Note: the PDK is modified. The flow below ran on ASAP7 with modified .lib files, in which the cells' delays, pin capacitances and power were randomly rescaled. The results are therefore not those of the original ASAP7. The other PDK files (.lef, .gds, wire RC) are unchanged.

--- config.mk ---
export PLATFORM = asap7
export DESIGN_NAME = mips_fetch_dpath_pipe
export DESIGN_NICKNAME = d
export VERILOG_FILES = /design/src/rtl/mips_fetch_dpath_pipe.sv
export SDC_FILE = /design/constraint.sdc
export NUM_CORES = 1
export LEC_CHECK = 0
export BUFFER_PORTS_ARGS = -buffer_cell BUFx4_ASAP7_75t_R
export CAP_MARGIN = 20
export CORE_MARGIN = 0.5
export CORE_UTILIZATION = 25
export CORNER = WC
export CTS_CLUSTER_DIAMETER = 25
export CTS_CLUSTER_SIZE = 40
export DETAILED_ROUTE_END_ITERATION = 7
export GPL_TIMING_DRIVEN = 1
export PLACE_DENSITY_LB_ADDON = 0.05
export SLEW_MARGIN = 20
export SYNTH_ARGS = -nofsm -noshare
export SYNTH_HDL_FRONTEND = slang
export SYNTH_SLANG_ARGS = --single-unit
export WC_NLDM_LIB_FILES = /design/modified/asap7sc7p5t_AO_RVT_SS_nldm_211120.lib /design/modified/asap7sc7p5t_INVBUF_RVT_SS_nldm_220122.lib /design/modified/asap7sc7p5t_OA_RVT_SS_nldm_211120.lib /design/modified/asap7sc7p5t_SIMPLE_RVT_SS_nldm_211120.lib /design/modified/asap7sc7p5t_SEQ_RVT_SS_nldm_220123.lib
--- constraint.sdc ---
# times in ps, capacitances in fF
create_clock -name clk -period 980 [get_ports clk]
set_clock_uncertainty 5 [all_clocks]
set_input_delay 98 -clock clk [delete_from_list [all_inputs] [get_ports clk]]
set_output_delay 98 -clock clk [all_outputs]
set_load 5 [all_outputs]
--- src/rtl/mips_fetch_dpath_pipe.sv ---
// rtl/mips_fetch_dpath_pipe.sv - two-stage (IF/ID) MIPS fetch/decode datapath
//
// Purpose: owns the PC (IF) and the IF/ID register, decodes the ID-stage
// instruction, muxes operands and resolves branches/jumps in ID.
// A stall holds both stages; a taken redirect loads the PC with the target
// and flushes IF/ID with a bubble (one-cycle penalty, no delay slot).
//
// Ports:
//   clk, rst               clock, synchronous active-high reset
//   instr                  imem read data for address pc
//   stall, pcsrc, jmp      hazard hold, branch taken, jump (for ID instr)
//   memtoreg/alusrc/regdst operand and write-back mux selects
//   rd1, rd2               register file read data
//   aluresult, readdata    write-back candidates
//   pc                     fetch address
//   id_valid/id_instr/id_pcplus  IF/ID register contents
//   op, funct, a1, a2, a3  decoded fields / register addresses
//   signimm, srca, srcb    immediate and ALU operands
//   wd3                    register file write data
module mips_fetch_dpath_pipe #(
  parameter int              XLEN     = 32,
  parameter logic [XLEN-1:0] RESET_PC = '0,
  parameter int              PC_STEP  = 4,
  parameter int              BR_SHIFT = 2
) (
  input  logic            clk,
  input  logic            rst,
  input  logic [31:0]     instr,
  input  logic            stall,
  input  logic            pcsrc,
  input  logic            jmp,
  input  logic            memtoreg,
  input  logic            alusrc,
  input  logic            regdst,
  input  logic [XLEN-1:0] rd1,
  input  logic [XLEN-1:0] rd2,
  input  logic [XLEN-1:0] aluresult,
  input  logic [XLEN-1:0] readdata,
  output logic [XLEN-1:0] pc,
  output logic            id_valid,
  output logic [31:0]     id_instr,
  output logic [XLEN-1:0] id_pcplus,
  output logic [5:0]      op,
  output logic [5:0]      funct,
  output logic [4:0]      a1,
  output logic [4:0]      a2,
  output logic [4:0]      a3,
  output logic [XLEN-1:0] signimm,
  output logic [XLEN-1:0] srca,
  output logic [XLEN-1:0] srcb,
  output logic [XLEN-1:0] wd3
);

  localparam logic [XLEN-1:0] STEP = XLEN'(PC_STEP);
  // Low bits of the jump target that come from the instruction index
  // (plus the zero shift bits); everything above is kept from id_pcplus.
  // Done with a mask so BR_SHIFT = 0 needs no zero-width concatenation.
  localparam logic [XLEN-1:0] JLOW_MASK = (XLEN'(1) << (26 + BR_SHIFT)) - XLEN'(1);

  logic [XLEN-1:0] pcplus;
  logic [XLEN-1:0] brtarget;
  logic [XLEN-1:0] jtarget;
  logic            redirect;

  assign pcplus   = pc + STEP;
  assign brtarget = id_pcplus + (signimm << BR_SHIFT);
  assign jtarget  = (id_pcplus & ~JLOW_MASK) | (XLEN'(id_instr[25:0]) << BR_SHIFT);
  // A bubble never redirects, and a stalled redirect waits for the stall to drop.
  assign redirect = id_valid & ~stall & (jmp | pcsrc);

  always_ff @(posedge clk) begin
    if (rst) begin
      pc        <= RESET_PC;
      id_valid  <= 1'b0;
      id_instr  <= '0;
      id_pcplus <= '0;
    end else if (stall) begin
      pc        <= pc;
      id_valid  <= id_valid;
      id_instr  <= id_instr;
      id_pcplus <= id_pcplus;
    end else if (redirect) begin
      // Wrong-path fetch of this cycle is dropped by loading a bubble.
      pc        <= jmp ? jtarget : brtarget;
      id_valid  <= 1'b0;
      id_instr  <= '0;
      id_pcplus <= '0;
    end else begin
      pc        <= pcplus;
      id_valid  <= 1'b1;
      id_instr  <= instr;
      id_pcplus <= pcplus;
    end
  end

  assign op      = id_instr[31:26];
  assign funct   = id_instr[5:0];
  assign a1      = id_instr[25:21];
  assign a2      = id_instr[20:16];
  assign a3      = regdst ? id_instr[15:11] : id_instr[20:16];
  assign signimm = {{(XLEN-16){id_instr[15]}}, id_instr[15:0]};
  assign srca    = rd1;
  assign srcb    = alusrc ? signimm : rd2;
  assign wd3     = memtoreg ? readdata : aluresult;

endmodule

--- asap7_excerpts/config.mk ---
# From asap7/config.mk (excerpt)
# A value set with ?= is a default, which the design's own settings replace.
export DONT_USE_CELLS          = *x1p*_ASAP7* *xp*_ASAP7*
export DONT_USE_CELLS          += SDF* ICG*
export IO_PLACER_H             ?= M4
export IO_PLACER_V             ?= M5
export MIN_ROUTING_LAYER       ?= M2
export MIN_CLK_ROUTING_LAYER   ?= M4
export MAX_ROUTING_LAYER       ?= M7
--- asap7_excerpts/tech.lef ---
# From asap7/lef/asap7_tech_1x_201209.lef (excerpt)
LAYER M2
  TYPE ROUTING ;
  DIRECTION HORIZONTAL ;
  WIDTH 0.018 ;
  PITCH 0.045 0.036 ;
END M2
LAYER M3
  TYPE ROUTING ;
  DIRECTION VERTICAL ;
  PITCH 0.036 ;
  WIDTH 0.018 ;
END M3
LAYER M4
  TYPE ROUTING ;
  DIRECTION HORIZONTAL ;
  PITCH 0.048 ;
  WIDTH 0.024 ;
END M4
LAYER M5
  TYPE ROUTING ;
  DIRECTION VERTICAL ;
  PITCH 0.048 ;
  WIDTH 0.024 ;
END M5
LAYER M6
  TYPE ROUTING ;
  DIRECTION HORIZONTAL ;
  PITCH 0.064 ;
  WIDTH 0.032 ;
END M6
LAYER M7
  TYPE ROUTING ;
  DIRECTION VERTICAL ;
  PITCH 0.064 ;
  WIDTH 0.032 ;
  TYPE ROUTING ;
  DIRECTION VERTICAL ;
END M7
# From asap7/lef/asap7sc7p5t_28_R_1x_220121a.lef (excerpt)
SITE asap7sc7p5t
  CLASS CORE ;
  SIZE 0.054 BY 0.270 ;
END asap7sc7p5t
--- asap7_excerpts/setRC.tcl ---
# From asap7/setRC.tcl (excerpt)
# Resistance in kohm and capacitance in fF, per um of wire. Final timing uses extracted values instead.
set_layer_rc -layer M2 -resistance 4.62311E-02 -capacitance 1.84542E-01
set_layer_rc -layer M3 -resistance 3.63251E-02 -capacitance 1.53955E-01
set_layer_rc -layer M4 -resistance 2.03083E-02 -capacitance 1.89434E-01
set_layer_rc -layer M5 -resistance 1.93005E-02 -capacitance 1.71593E-01
set_layer_rc -layer M6 -resistance 1.18619E-02 -capacitance 1.76146E-01
set_layer_rc -layer M7 -resistance 1.25311E-02 -capacitance 1.47030E-01
set_wire_rc -signal -resistance 3.23151E-02 -capacitance 1.73323E-01
set_wire_rc -clock -resistance 5.13971E-02 -capacitance 1.44549E-01
--- asap7_excerpts/modified/cells.lib ---
/* modified .lib: these are not the original PDK's values */
/* An excerpt, not the whole library; the values are the modified ones that the flow read. It holds,
   for a selection of cell families, the type with the most total area after synthesis of the first
   run. It also covers part of the worst setup path after layout of the first run. Delay tables are
   given for some arcs of that path, cut to the rows and columns near its slews and loads. Of an
   arc's conditions, only those that set its delay on the path are kept. The other tables are
   samples, cut to their first index points. Units and nominal conditions, the same in each file,
   are given once. Other cells, attributes and tables are omitted. */
/* /design/modified/asap7sc7p5t_AO_RVT_SS_nldm_211120.lib (modified) */
library (asap7sc7p5t_AO_RVT_SS_nldm_211120) {
  delay_model : table_lookup;
  capacitive_load_unit (1,ff);
  leakage_power_unit : "1pW";
  time_unit : "1ps";
  voltage_unit : "1V";
  nom_voltage : 0.63;
  lu_table_template (delay_template_7x7_x1) {
    variable_1 : input_net_transition;
    variable_2 : total_output_net_capacitance;
  }
  power_lut_template (power_template_7x7_x1) {
    variable_1 : input_transition_time;
    variable_2 : total_output_net_capacitance;
  }
  cell (AO21x1_ASAP7_75t_R) {
    area : 0.08748;
    leakage_power () {
      value : 2584.82;
    }
    pin (Y) {
      direction : output;
      function : "(A1 * A2) + (B)";
      timing () {
        related_pin : "A1";
        timing_sense : positive_unate;
        timing_type : combinational;
        cell_rise (delay_template_7x7_x1) {
          index_1 ("5, 10, 20");
          index_2 ("0.72, 1.44");
          values ( \
            "15.2088, 18.4452", \
            "15.9871, 19.2254", \
            "17.4924, 20.7096" \
          );
        }
      }
      internal_power () {
        related_pin : "B";
        when : "(!A1 * !A2)";
        rise_power (power_template_7x7_x1) {
          index_1 ("5, 10, 20");
          index_2 ("0.72, 1.44, 2.88");
          values ( \
            "0.078439, 0.0810122, 0.0829787", \
            "0.0761669, 0.0788396, 0.080992", \
            "0.0719894, 0.0743542, 0.077032" \
          );
        }
      }
    }
    pin (A1) {
      direction : input;
      capacitance : 0.442475;
    }
    pin (A2) {
      direction : input;
      capacitance : 0.454297;
    }
    pin (B) {
      direction : input;
      capacitance : 0.455061;
    }
  }
}
/* /design/modified/asap7sc7p5t_INVBUF_RVT_SS_nldm_220122.lib (modified) */
library (asap7sc7p5t_INVBUF_RVT_SS_nldm_211120) {
  lu_table_template (delay_template_7x7_x1) {
    variable_1 : input_net_transition;
    variable_2 : total_output_net_capacitance;
  }
  power_lut_template (power_template_7x7_x1) {
    variable_1 : input_transition_time;
    variable_2 : total_output_net_capacitance;
  }
  cell (BUFx2_ASAP7_75t_R) {
    area : 0.0729;
    leakage_power () {
      value : 1546.44;
    }
    pin (Y) {
      direction : output;
      function : "A";
      timing () {
        related_pin : "A";
        timing_sense : positive_unate;
        timing_type : combinational;
        cell_rise (delay_template_7x7_x1) {
          index_1 ("5, 10, 20");
          index_2 ("1.44, 2.88");
          values ( \
            "15.6205, 19.0111", \
            "16.8347, 20.2404", \
            "19.1341, 22.5091" \
          );
        }
      }
      internal_power () {
        related_pin : "A";
        rise_power (power_template_7x7_x1) {
          index_1 ("5, 10, 20");
          index_2 ("1.44, 2.88, 5.76");
          values ( \
            "0.0848991, 0.088766, 0.0917922", \
            "0.0837254, 0.0874628, 0.0905212", \
            "0.0811431, 0.0843101, 0.087539" \
          );
        }
      }
    }
    pin (A) {
      direction : input;
      capacitance : 0.61793;
    }
  }
  cell (INVx1_ASAP7_75t_R) {
    area : 0.04374;
    leakage_power () {
      value : 820.303;
    }
    pin (Y) {
      direction : output;
      function : "!A";
      timing () {
        related_pin : "A";
        timing_sense : negative_unate;
        timing_type : combinational;
        cell_rise (delay_template_7x7_x1) {
          index_1 ("40, 80, 160");
          index_2 ("2.88, 5.76");
          values ( \
            "24.7269, 37.0824", \
            "33.4491, 47.2608", \
            "45.1008, 64.4679" \
          );
        }
      }
    }
    pin (A) {
      direction : input;
      capacitance : 0.520889;
    }
  }
}
/* /design/modified/asap7sc7p5t_OA_RVT_SS_nldm_211120.lib (modified) */
library (asap7sc7p5t_OA_RVT_SS_nldm_211120) {
  lu_table_template (delay_template_7x7_x1) {
    variable_1 : input_net_transition;
    variable_2 : total_output_net_capacitance;
  }
  cell (OA211x2_ASAP7_75t_R) {
    area : 0.11664;
    pin (Y) {
      direction : output;
      function : "(A1 * B * C) + (A2 * B * C)";
      timing () {
        related_pin : "A1";
        timing_sense : positive_unate;
        timing_type : combinational;
        cell_fall (delay_template_7x7_x1) {
          index_1 ("10, 20, 40");
          index_2 ("2.88, 5.76, 11.52");
          values ( \
            "53.2657, 62.4849, 77.8445", \
            "55.4075, 64.5635, 79.9533", \
            "59.8391, 69.0566, 84.4016" \
          );
        }
      }
    }
    pin (A1) {
      direction : input;
      capacitance : 0.484194;
    }
    pin (A2) {
      direction : input;
      capacitance : 0.515101;
    }
    pin (B) {
      direction : input;
      capacitance : 0.390488;
    }
    pin (C) {
      direction : input;
      capacitance : 0.401417;
    }
  }
  cell (OA21x2_ASAP7_75t_R) {
    area : 0.10206;
    leakage_power () {
      value : 2021.5;
    }
    pin (Y) {
      direction : output;
      function : "(A1 * B) + (A2 * B)";
    }
    pin (A1) {
      direction : input;
      capacitance : 0.548915;
    }
    pin (A2) {
      direction : input;
      capacitance : 0.580929;
    }
    pin (B) {
      direction : input;
      capacitance : 0.568821;
    }
  }
}
/* /design/modified/asap7sc7p5t_SIMPLE_RVT_SS_nldm_211120.lib (modified) */
library (asap7sc7p5t_SIMPLE_RVT_SS_nldm_211120) {
  lu_table_template (delay_template_7x7_x1) {
    variable_1 : input_net_transition;
    variable_2 : total_output_net_capacitance;
  }
  cell (AND2x2_ASAP7_75t_R) {
    area : 0.08748;
    leakage_power () {
      value : 3861.97;
    }
    pin (Y) {
      direction : output;
      function : "(A * B)";
      timing () {
        related_pin : "B";
        timing_sense : positive_unate;
        timing_type : combinational;
        cell_fall (delay_template_7x7_x1) {
          index_1 ("10, 20, 40");
          index_2 ("1.44, 2.88, 5.76");
          values ( \
            "31.9414, 36.9268, 45.3645", \
            "35.7311, 40.714, 49.171", \
            "43.3644, 48.256, 56.617" \
          );
        }
      }
    }
    pin (A) {
      direction : input;
      capacitance : 0.393796;
    }
    pin (B) {
      direction : input;
      capacitance : 0.431541;
    }
  }
  cell (FAx1_ASAP7_75t_R) {
    area : 0.20412;
    pin (CON) {
      direction : output;
      function : "(!A * !B) + (!A * !CI) + (!B * !CI)";
      timing () {
        related_pin : "B";
        timing_sense : negative_unate;
        timing_type : combinational;
        when : "(A * !CI)";
        cell_fall (delay_template_7x7_x1) {
          index_1 ("20, 40, 80");
          index_2 ("0.72, 1.44, 2.88");
          values ( \
            "29.352, 36.5008, 50.2864", \
            "36.5643, 43.8049, 57.7443", \
            "48.2491, 57.5075, 72.8194" \
          );
        }
      }
    }
    pin (SN) {
      direction : output;
      function : "(A * B * !CI) + (A * !B * CI) + (!A * B * CI) + (!A * !B * !CI)";
    }
    pin (A) {
      direction : input;
      capacitance : 1.53009;
    }
    pin (B) {
      direction : input;
      capacitance : 1.67419;
    }
    pin (CI) {
      direction : input;
      capacitance : 1.27045;
    }
  }
  cell (MAJx2_ASAP7_75t_R) {
    area : 0.13122;
    leakage_power () {
      value : 4331.95;
    }
    pin (Y) {
      direction : output;
      function : "(A * B) + (A * C) + (B * C)";
      timing () {
        related_pin : "C";
        timing_sense : positive_unate;
        timing_type : combinational;
        when : "(!A * B)";
        cell_fall (delay_template_7x7_x1) {
          index_1 ("10, 20, 40, 80");
          index_2 ("1.44, 2.88");
          values ( \
            "46.0062, 51.8983", \
            "49.2255, 55.1021", \
            "54.9852, 60.8513", \
            "64.4846, 70.5482" \
          );
        }
      }
    }
    pin (A) {
      direction : input;
      capacitance : 0.505851;
    }
    pin (B) {
      direction : input;
      capacitance : 0.952069;
    }
    pin (C) {
      direction : input;
      capacitance : 0.803185;
    }
  }
  cell (NAND2x1_ASAP7_75t_R) {
    area : 0.08748;
    leakage_power () {
      value : 1580.85;
    }
    pin (Y) {
      direction : output;
      function : "(!A) + (!B)";
      timing () {
        related_pin : "A";
        timing_sense : negative_unate;
        timing_type : combinational;
        cell_rise (delay_template_7x7_x1) {
          index_1 ("5, 10, 20");
          index_2 ("0.72, 1.44");
          values ( \
            "9.81253, 12.9239", \
            "10.8904, 14.0285", \
            "13.2094, 16.3285" \
          );
        }
      }
    }
    pin (A) {
      direction : input;
      capacitance : 1.03589;
    }
    pin (B) {
      direction : input;
      capacitance : 1.03538;
    }
  }
  cell (NOR2x1_ASAP7_75t_R) {
    area : 0.08748;
    leakage_power () {
      value : 1122.6;
    }
    pin (Y) {
      direction : output;
      function : "(!A * !B)";
      timing () {
        related_pin : "A";
        timing_sense : negative_unate;
        timing_type : combinational;
        cell_rise (delay_template_7x7_x1) {
          index_1 ("5, 10");
          index_2 ("0.72, 1.44");
          values ( \
            "14.9208, 19.8964", \
            "16.6672, 21.6797" \
          );
        }
      }
    }
    pin (A) {
      direction : input;
      capacitance : 0.921401;
    }
    pin (B) {
      direction : input;
      capacitance : 0.936541;
    }
  }
  cell (OR2x2_ASAP7_75t_R) {
    area : 0.08748;
    leakage_power () {
      value : 2924.78;
    }
    pin (Y) {
      direction : output;
      function : "(A) + (B)";
      timing () {
        related_pin : "A";
        timing_sense : positive_unate;
        timing_type : combinational;
        cell_rise (delay_template_7x7_x1) {
          index_1 ("5, 10");
          index_2 ("1.44, 2.88");
          values ( \
            "19.6135, 23.603", \
            "21.0293, 25.0151" \
          );
        }
      }
    }
    pin (A) {
      direction : input;
      capacitance : 0.596023;
    }
    pin (B) {
      direction : input;
      capacitance : 0.613394;
    }
  }
  cell (XNOR2x1_ASAP7_75t_R) {
    area : 0.17496;
    pin (Y) {
      direction : output;
      function : "(A * B) + (!A * !B)";
      timing () {
        related_pin : "B";
        timing_sense : positive_unate;
        timing_type : combinational;
        when : "A";
        cell_fall (delay_template_7x7_x1) {
          index_1 ("20, 40");
          index_2 ("0.72, 1.44, 2.88");
          values ( \
            "32.8694, 36.8555, 44.084", \
            "39.9363, 43.8853, 51.1156" \
          );
        }
      }
    }
    pin (A) {
      direction : input;
      capacitance : 1.68565;
    }
    pin (B) {
      direction : input;
      capacitance : 1.69632;
    }
  }
  cell (XNOR2x2_ASAP7_75t_R) {
    area : 0.16038;
    leakage_power () {
      value : 3312.76;
    }
    pin (Y) {
      direction : output;
      function : "(A * B) + (!A * !B)";
    }
    pin (A) {
      direction : input;
      capacitance : 1.09165;
    }
    pin (B) {
      direction : input;
      capacitance : 1.03914;
    }
  }
}
/* /design/modified/asap7sc7p5t_SEQ_RVT_SS_nldm_220123.lib (modified) */
library (asap7sc7p5t_SEQ_RVT_SS_nldm_220123) {
  lu_table_template (delay_template_7x7) {
    variable_1 : input_net_transition;
    variable_2 : total_output_net_capacitance;
  }
  power_lut_template (passive_power_template_7x1) {
    variable_1 : input_transition_time;
  }
  cell (DFFHQNx1_ASAP7_75t_R) {
    area : 0.2916;
    leakage_power () {
      value : 3368.62;
    }
    pin (QN) {
      direction : output;
      function : "IQN";
      timing () {
        related_pin : "CLK";
        timing_sense : non_unate;
        timing_type : rising_edge;
        cell_fall (delay_template_7x7) {
          index_1 ("10, 20");
          index_2 ("1.44, 2.88, 5.76");
          values ( \
            "69.5729, 81.093, 97.8525", \
            "72.7574, 84.2692, 101.035" \
          );
        }
      }
    }
    pin (CLK) {
      direction : input;
      capacitance : 0.406441;
      internal_power () {
        when : "(!D * !QN)";
        fall_power (passive_power_template_7x1) {
          index_1 ("5, 10");
          values ( \
            "0.514484, 0.512087" \
          );
        }
      }
    }
    pin (D) {
      direction : input;
      capacitance : 0.477501;
    }
    ff (IQN,IQNN) {
      clocked_on : "CLK";
      next_state : "!D";
    }
  }
}
# results with the modified .lib
# [Yosys cells after proc, flatten, opt, wreduce, memory -nomap -nowiden]
# Index checks and enable logic that the tools add are counted.
[classes] bitwise=5 mux=8 addsub=2
[ops] operator="2-to-1 mux 32 bit" count=6
[ops] operator="adder 32 x 3 -> 32 bit (second input constant)" count=1
[ops] operator="adder 32 bit" count=1
[ops] operator="bitwise OR 32 x 28 -> 32 bit" count=1
[ops] operator="2-to-1 mux 5 bit" count=1
[ops] operator="AND 1 bit" count=2
[ops] operator="2-to-1 mux 1 bit" count=1
[ops] operator="inverter 1 bit" count=1
[ops] operator="bitwise OR 1 bit" count=1
[word_totals] wordCells=19 input_bits=168 regBits=97 output_inout_bits=252

# [Depth between registers and ports, before layout]
# Gate-level depths: netlist of the first run.
[logic_depth] ltp_word=4 mapped_depth=12 ltp_nobuf=11

# [Worst setup path after synthesis of the first run]
# Ideal clock, no wire load.
[synth_path] path_kind="flip-flop to flip-flop" start="register id_instr[1]" end="register pc[14]" arrival_time_ps=565.3 period_less_slack_ps=595.7 stages_incl_launch_ff=12 setup_time_ps=25.4 path_slack_ps=384.3 path_buffers=0 required_time_ps=949.6 cell_sequence="DFFHQNx1 -> INVx1 -> FAx1 -> MAJx2 -> MAJx2 -> OA211x2 -> OA211x2 -> XNOR2x1 -> AND2x2 -> XNOR2x1 -> OAI21x1 -> OA211x2"
[synth_between] elab_chain_len=3
[synth_lines] element="start, declared" line_no="41" rtl="output logic [31:0] id_instr,"
[synth_lines] element="start signal, assigned" line_no="80" rtl="id_instr <= id_instr;"
[synth_lines] element="start signal, assigned" line_no="91" rtl="id_instr <= instr;"
[synth_lines] element="adder 32 bit" line_no="66" rtl="assign brtarget = id_pcplus + (signimm << BR_SHIFT);"
[synth_lines] element="2-to-1 mux 32 bit" line_no="84" rtl="pc <= jmp ? jtarget : brtarget;"
[synth_lines] element="2-to-1 mux 32 bit" line_no="82" rtl="end else if (redirect) begin"
[synth_lines] element="end signal, assigned" line_no="78" rtl="pc <= pc;"
[synth_lines] element="end signal, assigned" line_no="84"
[synth_lines] element="end signal, assigned" line_no="89" rtl="pc <= pcplus;"
[synth_lines] element="end, declared" line_no="39" rtl="output logic [XLEN-1:0] pc,"
# Every way passes these cells.
# A chain may end at the register's enable or synchronous reset.

# [Final worst setup path of the first run]
# Same ends and word-level chain as after synthesis.

# [The excerpt's cells in the synthesized netlist of the first run]
[synth_cell_usage] cell_type="DFFHQNx1" count=97 total_area_um2=28.285
[synth_cell_usage] cell_type="AO21x1" count=155 total_area_um2=13.559
[synth_cell_usage] cell_type="BUFx2" count=159 total_area_um2=11.591
[synth_cell_usage] cell_type="XNOR2x2" count=67 total_area_um2=10.745
[synth_cell_usage] cell_type="AND2x2" count=120 total_area_um2=10.498
[synth_cell_usage] cell_type="INVx1" count=104 total_area_um2=4.549
[synth_cell_usage] cell_type="OA21x2" count=44 total_area_um2=4.491
[synth_cell_usage] cell_type="OA211x2" count=37 total_area_um2=4.316
[synth_cell_usage] cell_type="OR2x2" count=31 total_area_um2=2.712
[synth_cell_usage] cell_type="NAND2x1" count=26 total_area_um2=2.274
[synth_cell_usage] cell_type="NOR2x1" count=18 total_area_um2=1.575
[synth_cell_usage] cell_type="XNOR2x1" count=8 total_area_um2=1.400
[synth_cell_usage] cell_type="MAJx2" count=6 total_area_um2=0.787
[synth_cell_usage] cell_type="FAx1" count=1 total_area_um2=0.204
[synth_cell_usage] cell_type="types not in the excerpt (27)" count=219 total_area_um2=25.807
[synth_cell_usage] cell_type="all cells" count=1092 total_area_um2=122.793

# [Cell delays on the worst setup path of the routed design of the first run]
# With extracted wires. A load is pins plus wire; the timer also models wire resistance, so a delay can differ from the table's value at that load.
[layout_path_start] path_kind="flip-flop to flip-flop" launch_clk_at_ps=51.2
[layout_arcs] cell_type="DFFHQNx1" arc="CLK -> QN" edge_in_out="rise -> fall" input_wire_delay_ps=0.0 input_slew_ps=17.1 fanout=4 load_fF=2.26 cell_delay_ps=78.4 t_out_ps=129.6
[layout_arcs] cell_type="INVx1" arc="A -> Y" edge_in_out="fall -> rise" input_wire_delay_ps=0.1 input_slew_ps=43.5 fanout=6 load_fF=5.12 cell_delay_ps=34.9 t_out_ps=164.6
[layout_arcs] cell_type="FAx1" arc="B -> CON" edge_in_out="rise -> fall" input_wire_delay_ps=0.4 input_slew_ps=55.4 fanout=2 load_fF=2.32 cell_delay_ps=57.9 t_out_ps=222.9
[layout_arcs] cell_type="MAJx2" arc="C -> Y" edge_in_out="fall -> fall" input_wire_delay_ps=0.2 input_slew_ps=71.6 fanout=1 load_fF=1.10 cell_delay_ps=61.0 t_out_ps=284.1
[layout_arcs] cell_type="MAJx2" arc="C -> Y" edge_in_out="fall -> fall" input_wire_delay_ps=0.1 input_slew_ps=19.3 fanout=3 load_fF=2.48 cell_delay_ps=53.1 t_out_ps=337.4
[layout_arcs] cell_type="OA211x2" arc="A1 -> Y" edge_in_out="fall -> fall" input_wire_delay_ps=0.3 input_slew_ps=27.1 fanout=3 load_fF=3.63 cell_delay_ps=59.1 t_out_ps=396.7
[layout_arcs] cell_type="OA211x2" arc="A1 -> Y" edge_in_out="fall -> fall" input_wire_delay_ps=0.7 input_slew_ps=34.4 fanout=3 load_fF=3.67 cell_delay_ps=60.9 t_out_ps=458.4
[layout_arcs] cell_type="XNOR2x1" arc="B -> Y" edge_in_out="fall -> fall" input_wire_delay_ps=0.3 input_slew_ps=34.5 fanout=1 load_fF=0.52 cell_delay_ps=36.9 t_out_ps=495.6
[layout_arcs] cell_type="AND2x2" arc="B -> Y" edge_in_out="fall -> fall" input_wire_delay_ps=0.0 input_slew_ps=18.7 fanout=1 load_fF=1.78 cell_delay_ps=36.4 t_out_ps=532.0
[layout_arcs] cell_type="XNOR2x1" arc="B -> Y" edge_in_out="fall -> fall" input_wire_delay_ps=0.1 input_slew_ps=21.3 fanout=1 load_fF=1.05 cell_delay_ps=35.1 t_out_ps=567.2
[layout_arcs] cell_type="OAI21x1" arc="A2 -> Y" edge_in_out="fall -> rise" input_wire_delay_ps=0.1 input_slew_ps=24.7 fanout=1 load_fF=0.53 cell_delay_ps=17.7 t_out_ps=585.0
[layout_arcs] cell_type="OA211x2" arc="C -> Y" edge_in_out="rise -> rise" input_wire_delay_ps=0.0 input_slew_ps=36.8 fanout=1 load_fF=0.64 cell_delay_ps=40.5 t_out_ps=625.5
[layout_path_end] arrival_time_ps=625.6 required_time_ps=1008.9 path_slack_ps=383.3

# results with the modified .lib
==> metrics.cfg, run 1 <==
[run_status]
outcome=finished, final reports clean

[detailed_routing]
wire_per_inst_um=2.86
drt.antenna.violating_nets=0
drt_drc_violations_left=0
vias_per_cell=7.15
routed-via-count=10500
detailedRoute.firstIterationViolations=147
finalWirelength_um=4220
firstDrtPassIters=3

[placement]
port_buffers=355
preCtsSetupSlack_ps=377
dp_hpwl_um=3190
routability_congestion=0.535

[critical_path]
crit_arrival_ps=626
path_depth=11
cp-endpoint=pc[14]
worst_setup_sp=id_instr[1]
cp_common_cell=OA211x2
crit_path_max_incr_delay_ps=78
r2r_end=pc[14]
setup.worst_path.class=flop to flop
critical_path.reg2reg.startpoint=id_instr[1]
rr_worst_depth=11
critical_path_buf_inv_count=1
crit_slowest_cell=DFFHQNx1
crit_path_start_kind=flop
worst-r2r-setup-slack_ps=383
timing.critical_path.cells=INVx1 -> FAx1 -> MAJx2 -> MAJx2 -> OA211x2 -> OA211x2 -> XNOR2x1 -> AND2x2 -> XNOR2x1 -> OAI21x1 -> OA211x2
crit_path_capture_type=flop
worst_path_maximum_fanout=6
worst_path_dominant_cell_family=compound AO/OA/AOI/OAI gates
cp_data_required_time_ps=1009

[synth]
asyncSetResetFlopFracSynth=0
synthTopCellsByArea=DFFHQNx1, AO21x1, BUFx2, XNOR2x2, AND2x2
synth_commonest_cells=BUFx2, AO21x1, AND2x2
yosys_warnings=1
synthesis.nets=1261
number_of_synthesized_register_bits=97
synth.most_common_cell=BUFx2
postSynthAreaPerCell_um2=0.112
synth_largest_type_area_fraction=0.230
yosys.area.top_type=DFFHQNx1
syn-cell-area_um2=123
synthCells=1092
ys_dominant_reg_cell=DFFHQNx1
ys_seq_area_frac=0.230
post_synth_num_cell_types=41

[die]
std_cell_rows=81
initial_core_util=0.254
dieWidth_um=23.2
boundaryPins=420
dieArea_um2=536
placeableCoreArea_um2=483
die_height_um=23.2

[sta]
rsz0062_at_grt=no
final_max_slew_viol_count=0
max_slew_margin=0.346
setup_viol=0
post-route-worst-setup-slack_ps=383
fmax_mhz=1680
worst_slew_pin_slew_ps=209
hold_viol=0
final_min_period_over_clock_period=0.609
hold-worst-slack_ps=69.2
setup-tns-final_ps=0
layout_min_cycle_time_ps=597

[finish]
nNetsFinal=1477
area_delta_synth_final_pct=26.4
final_layout_size_suffix_gt1_frac=0.550
num_antenna_cells=0

[pwr]
power.internal_uw=179
total_leakage_power_nw=2510
comb_power_share=0.388
pwr-share-seq=0.431
worst_ir_drop_vdd_mv=0.543
total_switching_power_uw=101
sw_frac_of_total=0.357
power_frac_clock=0.181
power_per_cell_area_nw_per_um2=1820

[cts]
cts.root.buffer_cell=BUFx8
clock_tree_sinks=97
cts_tree=done
cts_max_path_buffers=2
cts_hold_buf=0
cts.htree.levels=3
cts_resized=0
number_of_buffers_inserted_by_post_cts_setup_repair=0
numCtsBuffers=9
clk-insertion-delay-late_ps=52
clk_pin_slew_ps=18

[hold_path]
timing.hold.worst.class=flop to flop

[global_routing]
grt_busiest_layer=M2
grt.m2_usage=0.205
grt.total_usage=0.0926
grtUsagem3=0.181
global_route.usage.m4=0.0300
grt.overflow.total=0
grt_start_max_net_pins=69
grt_pass1_vias=10000
wire_length_of_the_first_global_routing_pass_um=6070

[run]
cap_viol_max_count=0

## flip-flops by register name, summed over array words and instances, names as in the netlist
register   flops
id_instr      32
id_pcplus     32
pc            32
id_valid       1
## worst reg2reg max path, stage by stage, from the launching register on
cell and delay [ps]:
DFFHQNx1 78, INVx1 35, FAx1 58, MAJx2 61, MAJx2 53, OA211x2 59
OA211x2 62, XNOR2x1 37, AND2x2 36, XNOR2x1 35, OAI21x1 18, OA211x2 41
## placed cells by master (no fill, tap or decap), types with 8 or more instances in the layout
master / n
AND3x1: 50
AOI211x1: 14
OA21x2: 44
XNOR2x2: 67
NAND2x1: 26
OA22x2: 13
OR2x2: 31
AO21x1: 155
OR3x1: 30
OAI21x1: 16
AOI21x1: 12
AND2x2: 120
OR4x1: 20
OA211x2: 37
DFFHQNx1: 96
BUFx8: 9
NOR2x1: 18
XNOR2x1: 8
INVx1: 101
BUFx4: 355
## routing by layer
layer  vias to the layer above  wire (µm)
M2                        5582       1690
M4                         299        277
M3                         585       1950
M7                           -          0
M6                           0          5
M1                        4047          -
M5                          20        292
## cell type report
class / instances / area, µm²
sequential: 97 / 28.3
clock buffer: 11 / 1.81
fill: 2429 / 328
timing repair buffer: 364 / 37.2
inverter: 105 / 4.65
clock inverter: 4 / 0.306
tap: 162 / 4.72
multi-input combinational: 731 / 78.3
## worst min path at each step
| stage | startpoint | to | slack (ps) | depth (start not counted) |
|---|---|---|---|---|
| 3_5_place_dp | pc[30] | pc[30] | 68 | 1 |
| 4_1_cts | pc[30] | pc[30] | 69 | 1 |
| 3_3_place_gp | pc[30] | pc[30] | 69 | 1 |
| 5_1_grt | pc[30] | pc[30] | 73 | 1 |
| 6_report | pc[30] | pc[30] | 69 | 1 |
| 2_1_floorplan | pc[30] | pc[30] | 64 | 1 |
## power groups by stage
stage | logic [mW] | registers (mW) | clock network (mW)
4_1_cts | 0.111 | 0.122 | 0.0536
3_5_place_dp | 0.110 | 0.124 | 0
6_report | 0.110 | 0.122 | 0.0511
5_1_grt | 0.115 | 0.122 | 0.0563
3_3_place_gp | 0.111 | 0.124 | 0
2_1_floorplan | 0.0868 | 0.121 | 0
## kinds of logic (layout without fill, tap and decap cells)
logic type	Yosys count	after routing	share of synthesized area
buffers and inverters	264	484	0.132
xor gates and xnor gates	80	80	0.105
AOI/OAI and AO/OA	320	320	0.284
adders and majority gates	7	7	0.00807
DFF	97	97	0.230
and+or+nand+nor	324	324	0.240
## per-stage QoR
| step | area [µm²] | total power [mW] | instances | util |
|---|---|---|---|---|
| 2_1_floorplan | 123 | 0.208 | 1092 | - |
| 5_1_grt | 155 | 0.293 | 1474 | 0.321 |
| 3_3_place_gp | 153 | 0.235 | 1457 | 0.316 |
| 6_report | 155 | 0.282 | 1474 | 0.321 |
| 4_1_cts | 155 | 0.286 | 1472 | 0.321 |
| 3_5_place_dp | 153 | 0.235 | 1457 | 0.316 |
No activity file was read; power rests on OpenSTA's default activity.
==> run 2: changes to the inputs <==
==> constraint.sdc (replaced) <==
# times in ps, capacitances in fF
create_clock -name clk -period 520 [get_ports clk]
set_clock_uncertainty 5 [all_clocks]
set_input_delay 52 -clock clk [delete_from_list [all_inputs] [get_ports clk]]
set_output_delay 52 -clock clk [all_outputs]
set_load 5 [all_outputs]
# results with the modified .lib
==> metrics.cfg, run 2 (synthesis gave the netlist of run 1 again) <==
[finish]
layout_commonest_cell=BUFx4
final_cell_area_um2=160  ; +3.2%
area_delta_synth_final_pct=30.5
final_layout_size_suffix_gt1_frac=0.573  ; +0.0223
nNetsFinal=1542  ; +4.4%
layout.cells.most_common_list=BUFx4, AO21x1, AND2x2
num_antenna_cells=0  ; unchanged
reg_top3=id_instr (32), id_pcplus (32), pc (32)

[placement]
port_buffers=355  ; unchanged
post_dp_cell_area_um2=158  ; +3.1%
routability_congestion=0.552  ; +3.1%
preCtsSetupSlack_ps=-41.4  ; -419 ps
dp_hpwl_um=3360  ; +5.5%

[cts]
numCtsBuffers=9  ; unchanged
clock_tree_sinks=97  ; unchanged
clk_pin_slew_ps=18  ; about the same
cts_hold_buf=0  ; unchanged
cts_tree=done
cts.htree.levels=3  ; unchanged
cts.root.buffer_cell=BUFx8
clk-insertion-delay-late_ps=53  ; about the same
cts_max_path_buffers=2  ; unchanged

[sta]
setup-tns-final_ps=-147  ; -147 ps
final_min_period_over_clock_period=1.05  ; +0.436
layout_min_cycle_time_ps=543  ; -53.2 ps
post-route-worst-setup-slack_ps=-23.5  ; -407 ps
max_slew_margin=0.221  ; -0.125
rsz0062_at_grt=yes
hold_viol=0  ; unchanged
setup_viol=9  ; +9
fmax_mhz=1840  ; +9.8%
worst_slew_pin_slew_ps=249  ; +40.1 ps
final_max_slew_viol_count=0  ; unchanged

[detailed_routing]
drt.antenna.violating_nets=0  ; unchanged
routed-via-count=10900  ; +3.6%
drt_drc_violations_left=0  ; unchanged
wire_per_inst_um=2.82  ; -1.4%
firstDrtPassIters=4  ; +1
finalWirelength_um=4350  ; +3.1%
detailedRoute.firstIterationViolations=151  ; +2.7%
vias_per_cell=7.09  ; -0.80%

[pwr]
sw_frac_of_total=0.359  ; +0.00242
post-layout-total-power_uw=537  ; +90%
pwr-share-seq=0.417  ; -0.014
comb_power_share=0.400  ; +0.012
power_per_cell_area_nw_per_um2=3350  ; +84%
worst_ir_drop_vdd_mv=1.16  ; +110%
total_switching_power_uw=193  ; +92%
power.internal_uw=341  ; +91%
power_frac_clock=0.183  ; +0.002
total_leakage_power_nw=2590  ; +3.3%

[hold_path]
hold_path_startpoint=stall
timing.hold.worst.class=input port to flop

[critical_path]
timing.critical_path.cells=NOR2x1 -> FAx1 -> MAJx2 -> MAJx2 -> OA211x2 -> OA211x2 -> XNOR2x1 -> AND2x2 -> XNOR2x1 -> OAI21x1 -> OA211x2
crit_slowest_cell=DFFHQNx1
cp_data_required_time_ps=550  ; -459 ps
setup.worst_path.class=flop to flop
worst_setup_sp=id_instr[0]
worst_path_maximum_fanout=3  ; -3
crit_path_capture_type=flop
crit_path_start_kind=flop
crit_path_max_incr_delay_ps=73  ; -5 ps
cp_common_cell=OA211x2
critical_path.reg2reg.startpoint=id_instr[0]
crit_arrival_ps=574  ; -52 ps

[die]
boundaryPins=420  ; unchanged
initial_core_util=0.254  ; unchanged
die_height_um=23.2  ; unchanged
dieWidth_um=23.2  ; unchanged
std_cell_rows=81  ; unchanged
dieArea_um2=536  ; unchanged
placeableCoreArea_um2=483  ; unchanged

[global_routing]
grt_start_max_net_pins=77  ; +12%
grt_pass1_vias=10300  ; +2.9%
grt.total_usage=0.0965  ; +0.00393
grt.overflow.total=0  ; unchanged
wire_length_of_the_first_global_routing_pass_um=6270  ; +3.3%

[run_status]
outcome=complete, but fails checks
failed_checks=negative setup slack

[run]
cap_viol_max_count=0  ; unchanged

-- run 2: cell count changes in the layout (fill, tap and decap cells not counted), sizes merged --
cell	before	now
BUF	375	441
-- run 2: metrics by stage --
stage          cells  hold WS, ps  utilization
2_1_floorplan   1092         60.8            -
3_3_place_gp    1519         70.0        0.326
3_5_place_dp    1519         69.2        0.326
4_1_cts         1536         29.2        0.331
5_1_grt         1540         32.7        0.332
6_report        1540         34.4        0.332
-- run 2: critical path, delay by kind of cell (launching register included) --
family	cells	cell delay, ps
compound gates	4	167
fa+ha+maj	3	143
flops	1	73
simple gates	2	67
xor+xnor	2	71
-- run 2: layout make-up --
class,instances,area (µm²)
Clock buffer,12,1.90
Timing Repair Buffer,429,42.0
Fill cell,2500,323
Inverter,105,4.68
Multi-Input combinational cell,731,78.4
Clock inverter,4,0.292
Tap cell,162,4.72
Sequential cell,97,28.3
-- run 2: final timing paths --
check / slack, ps / to / cells past startpoint
setup reg to reg: -23 / pc[14] / 11
hold / removal: 34 / id_pcplus[30] / 2
setup / recovery: -23 / pc[14] / 11
hold reg to reg: 69 / pc[30] / 1
-- run 2: power groups by stage --
stage                     logic, mW  registers (mW)  clock network, mW
after detailed placement      0.216           0.229                  0
after floorplan               0.162           0.228                  0
after CTS                     0.217           0.224              0.102
final                         0.215           0.224             0.0982
after global routing          0.225           0.224              0.107
after global placement        0.217           0.229                  0
-- run 2: metal layers --
| metal | track usage | routed length [µm] |
|---|---|---|
| M2 | 0.212 | 1750 |
| M4 | 0.0365 | 309 |
| M5 | 0.0330 | 265 |
| M6 | 0.000941 | 3 |
| M7 | 0 | 0 |
| M3 | 0.190 | 2020 |
-- run 2: what timing repair did --
action | 4_1_cts | 5_1_grt
setup buffers | 1 | 2
gates cloned | 0 | 0
pin swaps | 7 | 7
setup endpoints to repair | 11 | 12
hold endpoints to repair | 0 | 0
resized for setup | 2 | 1
==> run 3: changes to the inputs <==
--- a/config.mk
+++ b/config.mk
@@ -5,6 +5,7 @@
 export SDC_FILE = /design/constraint.sdc
 export NUM_CORES = 1
 export LEC_CHECK = 0
+export ABC_AREA = 1
 export BUFFER_PORTS_ARGS = -buffer_cell BUFx4_ASAP7_75t_R
 export CAP_MARGIN = 20
 export CORE_MARGIN = 0.5
# results with the modified .lib
==> metrics.cfg, run 3 <==
[run_status]
outcome=finished, final reports clean

[cts]
cts_max_path_buffers=2  ; unchanged
clk_pin_slew_ps=23  ; +5 ps
cts_tree=done
cts_hold_buf=0  ; unchanged
cts.htree.levels=3  ; unchanged
clk-insertion-delay-late_ps=57  ; +3 ps
number_of_buffers_inserted_by_post_cts_setup_repair=0  ; -1
numCtsBuffers=9  ; unchanged
clock_tree_sinks=97  ; unchanged
cts.root.buffer_cell=BUFx8
cts_resized=0  ; -2

[die]
boundaryPins=420  ; unchanged
dieWidth_um=25.1  ; +8.6%
placeableCoreArea_um2=579  ; +20%
dieArea_um2=632  ; +18%
std_cell_rows=89  ; +9.9%
initial_core_util=0.252  ; -0.00237
die_height_um=25.1  ; +8.6%

[placement]
dp_hpwl_um=4230  ; +26%
post_dp_cell_area_um2=177  ; +12%
port_buffers=355  ; unchanged
routability_congestion=0.580  ; +5.1%

[pwr]
power_per_cell_area_nw_per_um2=3140  ; -6.3%
comb_power_share=0.398  ; -0.002
power.internal_uw=327  ; -4.2%
sw_frac_of_total=0.419  ; +0.0602
power_frac_clock=0.202  ; +0.019
worst_ir_drop_vdd_mv=1.08  ; -6.9%
total_leakage_power_nw=2670  ; +3.0%
total_switching_power_uw=238  ; +24%
pwr-share-seq=0.400  ; -0.017

[finish]
final_layout_size_suffix_gt1_frac=0.346  ; -0.227
area_delta_synth_final_pct=24.2
layout.cells.most_common_list=BUFx4, INVx1, NAND2x1
nNetsFinal=1851  ; +20%
layout_commonest_cell=BUFx4
final_cell_area_um2=181  ; +13%
fillCellCount=3032  ; +21%
num_antenna_cells=0  ; unchanged
reg_top3=id_instr (32), id_pcplus (32), pc (32)

[sta]
rsz0062_at_grt=no
worst_slew_pin_slew_ps=206  ; -43.6 ps
hold_viol=0  ; unchanged
fmax_mhz=2520  ; +37%
layout_min_cycle_time_ps=397  ; -147 ps
setup-tns-final_ps=0  ; +147 ps
max_slew_margin=0.357  ; +0.136
setup_viol=0  ; -9
final_min_period_over_clock_period=0.763  ; -0.283
final_max_slew_viol_count=0  ; unchanged

[detailed_routing]
m3_wire_length_um=2510  ; +24%
detailedRoute.firstIterationViolations=125  ; -17%
routed-via-count=12500  ; +15%
firstDrtPassIters=4  ; unchanged
dr_wl_m4_um=291  ; -5.8%
finalWirelength_um=5150  ; +19%
drt_drc_violations_left=0  ; unchanged
wirelength_m2_um=2070  ; +18%
drt.antenna.violating_nets=0  ; unchanged
wire_per_inst_um=2.76  ; -2.1%
vias_per_cell=6.71  ; -5.3%

[synth]
number_of_synthesized_register_bits=97  ; unchanged
synthTopCellsByArea=DFFHQNx1, AOI21x1, NAND2x1, INVx1, AOI22x1
synth_largest_type_area_fraction=0.194  ; -0.0363
asyncSetResetFlopFracSynth=0  ; unchanged
post_synth_num_cell_types=40  ; -2.4%
ys_seq_area_frac=0.194  ; -0.0363
yosys_warnings=1  ; unchanged
yosys.area.top_type=DFFHQNx1
syn-cell-area_um2=146  ; +19%
postSynthAreaPerCell_um2=0.101  ; -10%
synth.most_common_cell=INVx1
synthCells=1445  ; +32%
synth_commonest_cells=INVx1, NAND2x1, AOI21x1
synthesis.nets=1614  ; +28%
ys_dominant_reg_cell=DFFHQNx1

[critical_path]
cp_data_required_time_ps=463  ; -87 ps
setup.worst_path.class=flop to output port
crit_arrival_ps=340  ; -234 ps
crit_path_capture_type=output port
worst_path_maximum_fanout=45  ; +42
crit_path_start_kind=flop

[hold_path]
timing.hold.worst.class=input port to flop

[global_routing]
grt.total_usage=0.0974  ; +0.000917
grt_pass1_vias=12000  ; +16%
wire_length_of_the_first_global_routing_pass_um=7430  ; +19%
grt_start_max_net_pins=53  ; -31%
grt.overflow.total=0  ; unchanged

[run]
cap_viol_max_count=0  ; unchanged

==> run 3: logic make-up after synthesis <==
family                   share of synthesized area
buffers and inverters                        0.188
AND/OR/NAND/NOR                              0.232
XOR/XNOR                                    0.0121
flip-flops                                   0.194
adder cells (fa/ha/maj)                    0.00140
AO/OA/AOI/OAI                                0.372
==> run 3: metrics by stage <==
step	setup WS [ps]	util	hold slack, ps	cells	power (mW)
final	123	0.313	12.4	1865	0.568
after global routing	94.9	0.313	7.39	1865	0.590
after CTS	116	0.312	8.77	1863	0.575
after detailed placement	116	0.306	72.8	1847	0.461
after global placement	116	0.306	72.6	1847	0.461
after floorplan	160	-	50.7	1445	0.404
==> run 3: routing by layer <==
layer	GRT usage	vias up	share of wire
M3	0.198	567	0.49
M2	0.211	6718	0.40
M5	0.0340	10	0.053
M4	0.0291	298	0.057
M7	0	-	0
M6	0.00130	4	0.0012
M1	-	4919	-
==> run 3: final timing paths <==
| path | endpoint | startpoint | slack (ps) | cells past startpoint |
|---|---|---|---|---|
| min reg2reg | id_pcplus[3] | id_pcplus[3] | 73 | 1 |
| max reg2reg | pc[22] | id_instr[0] | 124 | 15 |
| max | srcb[21] | id_instr[15] | 123 | 5 |
| min | id_instr[22] | instr[22] | 12 | 3 |
==> run 3: layout make-up <==
type | count | area (µm²) | area share
Multi-Input combinational cell | 853 | 90.0 | 0.497
Timing Repair Buffer | 368 | 37.7 | 0.208
Sequential cell | 97 | 28.3 | 0.156
Inverter | 353 | 16.5 | 0.0912
Tap cell | 178 | 5.19 | 0.0287
Clock inverter | 7 | 1.71 | 0.00943
Clock buffer | 9 | 1.57 | 0.00870
==> run 3: worst max-delay path, cell delays in order (launching register included) <==
cell and delay [ps]:
DFFHQNx2 90, INVx4 50, NAND2x1 16, INVx1 50, AO21x1 27, BUFx4 26
==> run 3: power by group through the flow <==
stage                     clock network [mW]  registers [mW]  logic [mW]
after floorplan                            0           0.231       0.173
after global placement                     0           0.233       0.228
after detailed placement                   0           0.233       0.228
after CTS                              0.119           0.228       0.229
after global routing                   0.124           0.228       0.238
final                                  0.115           0.227       0.226
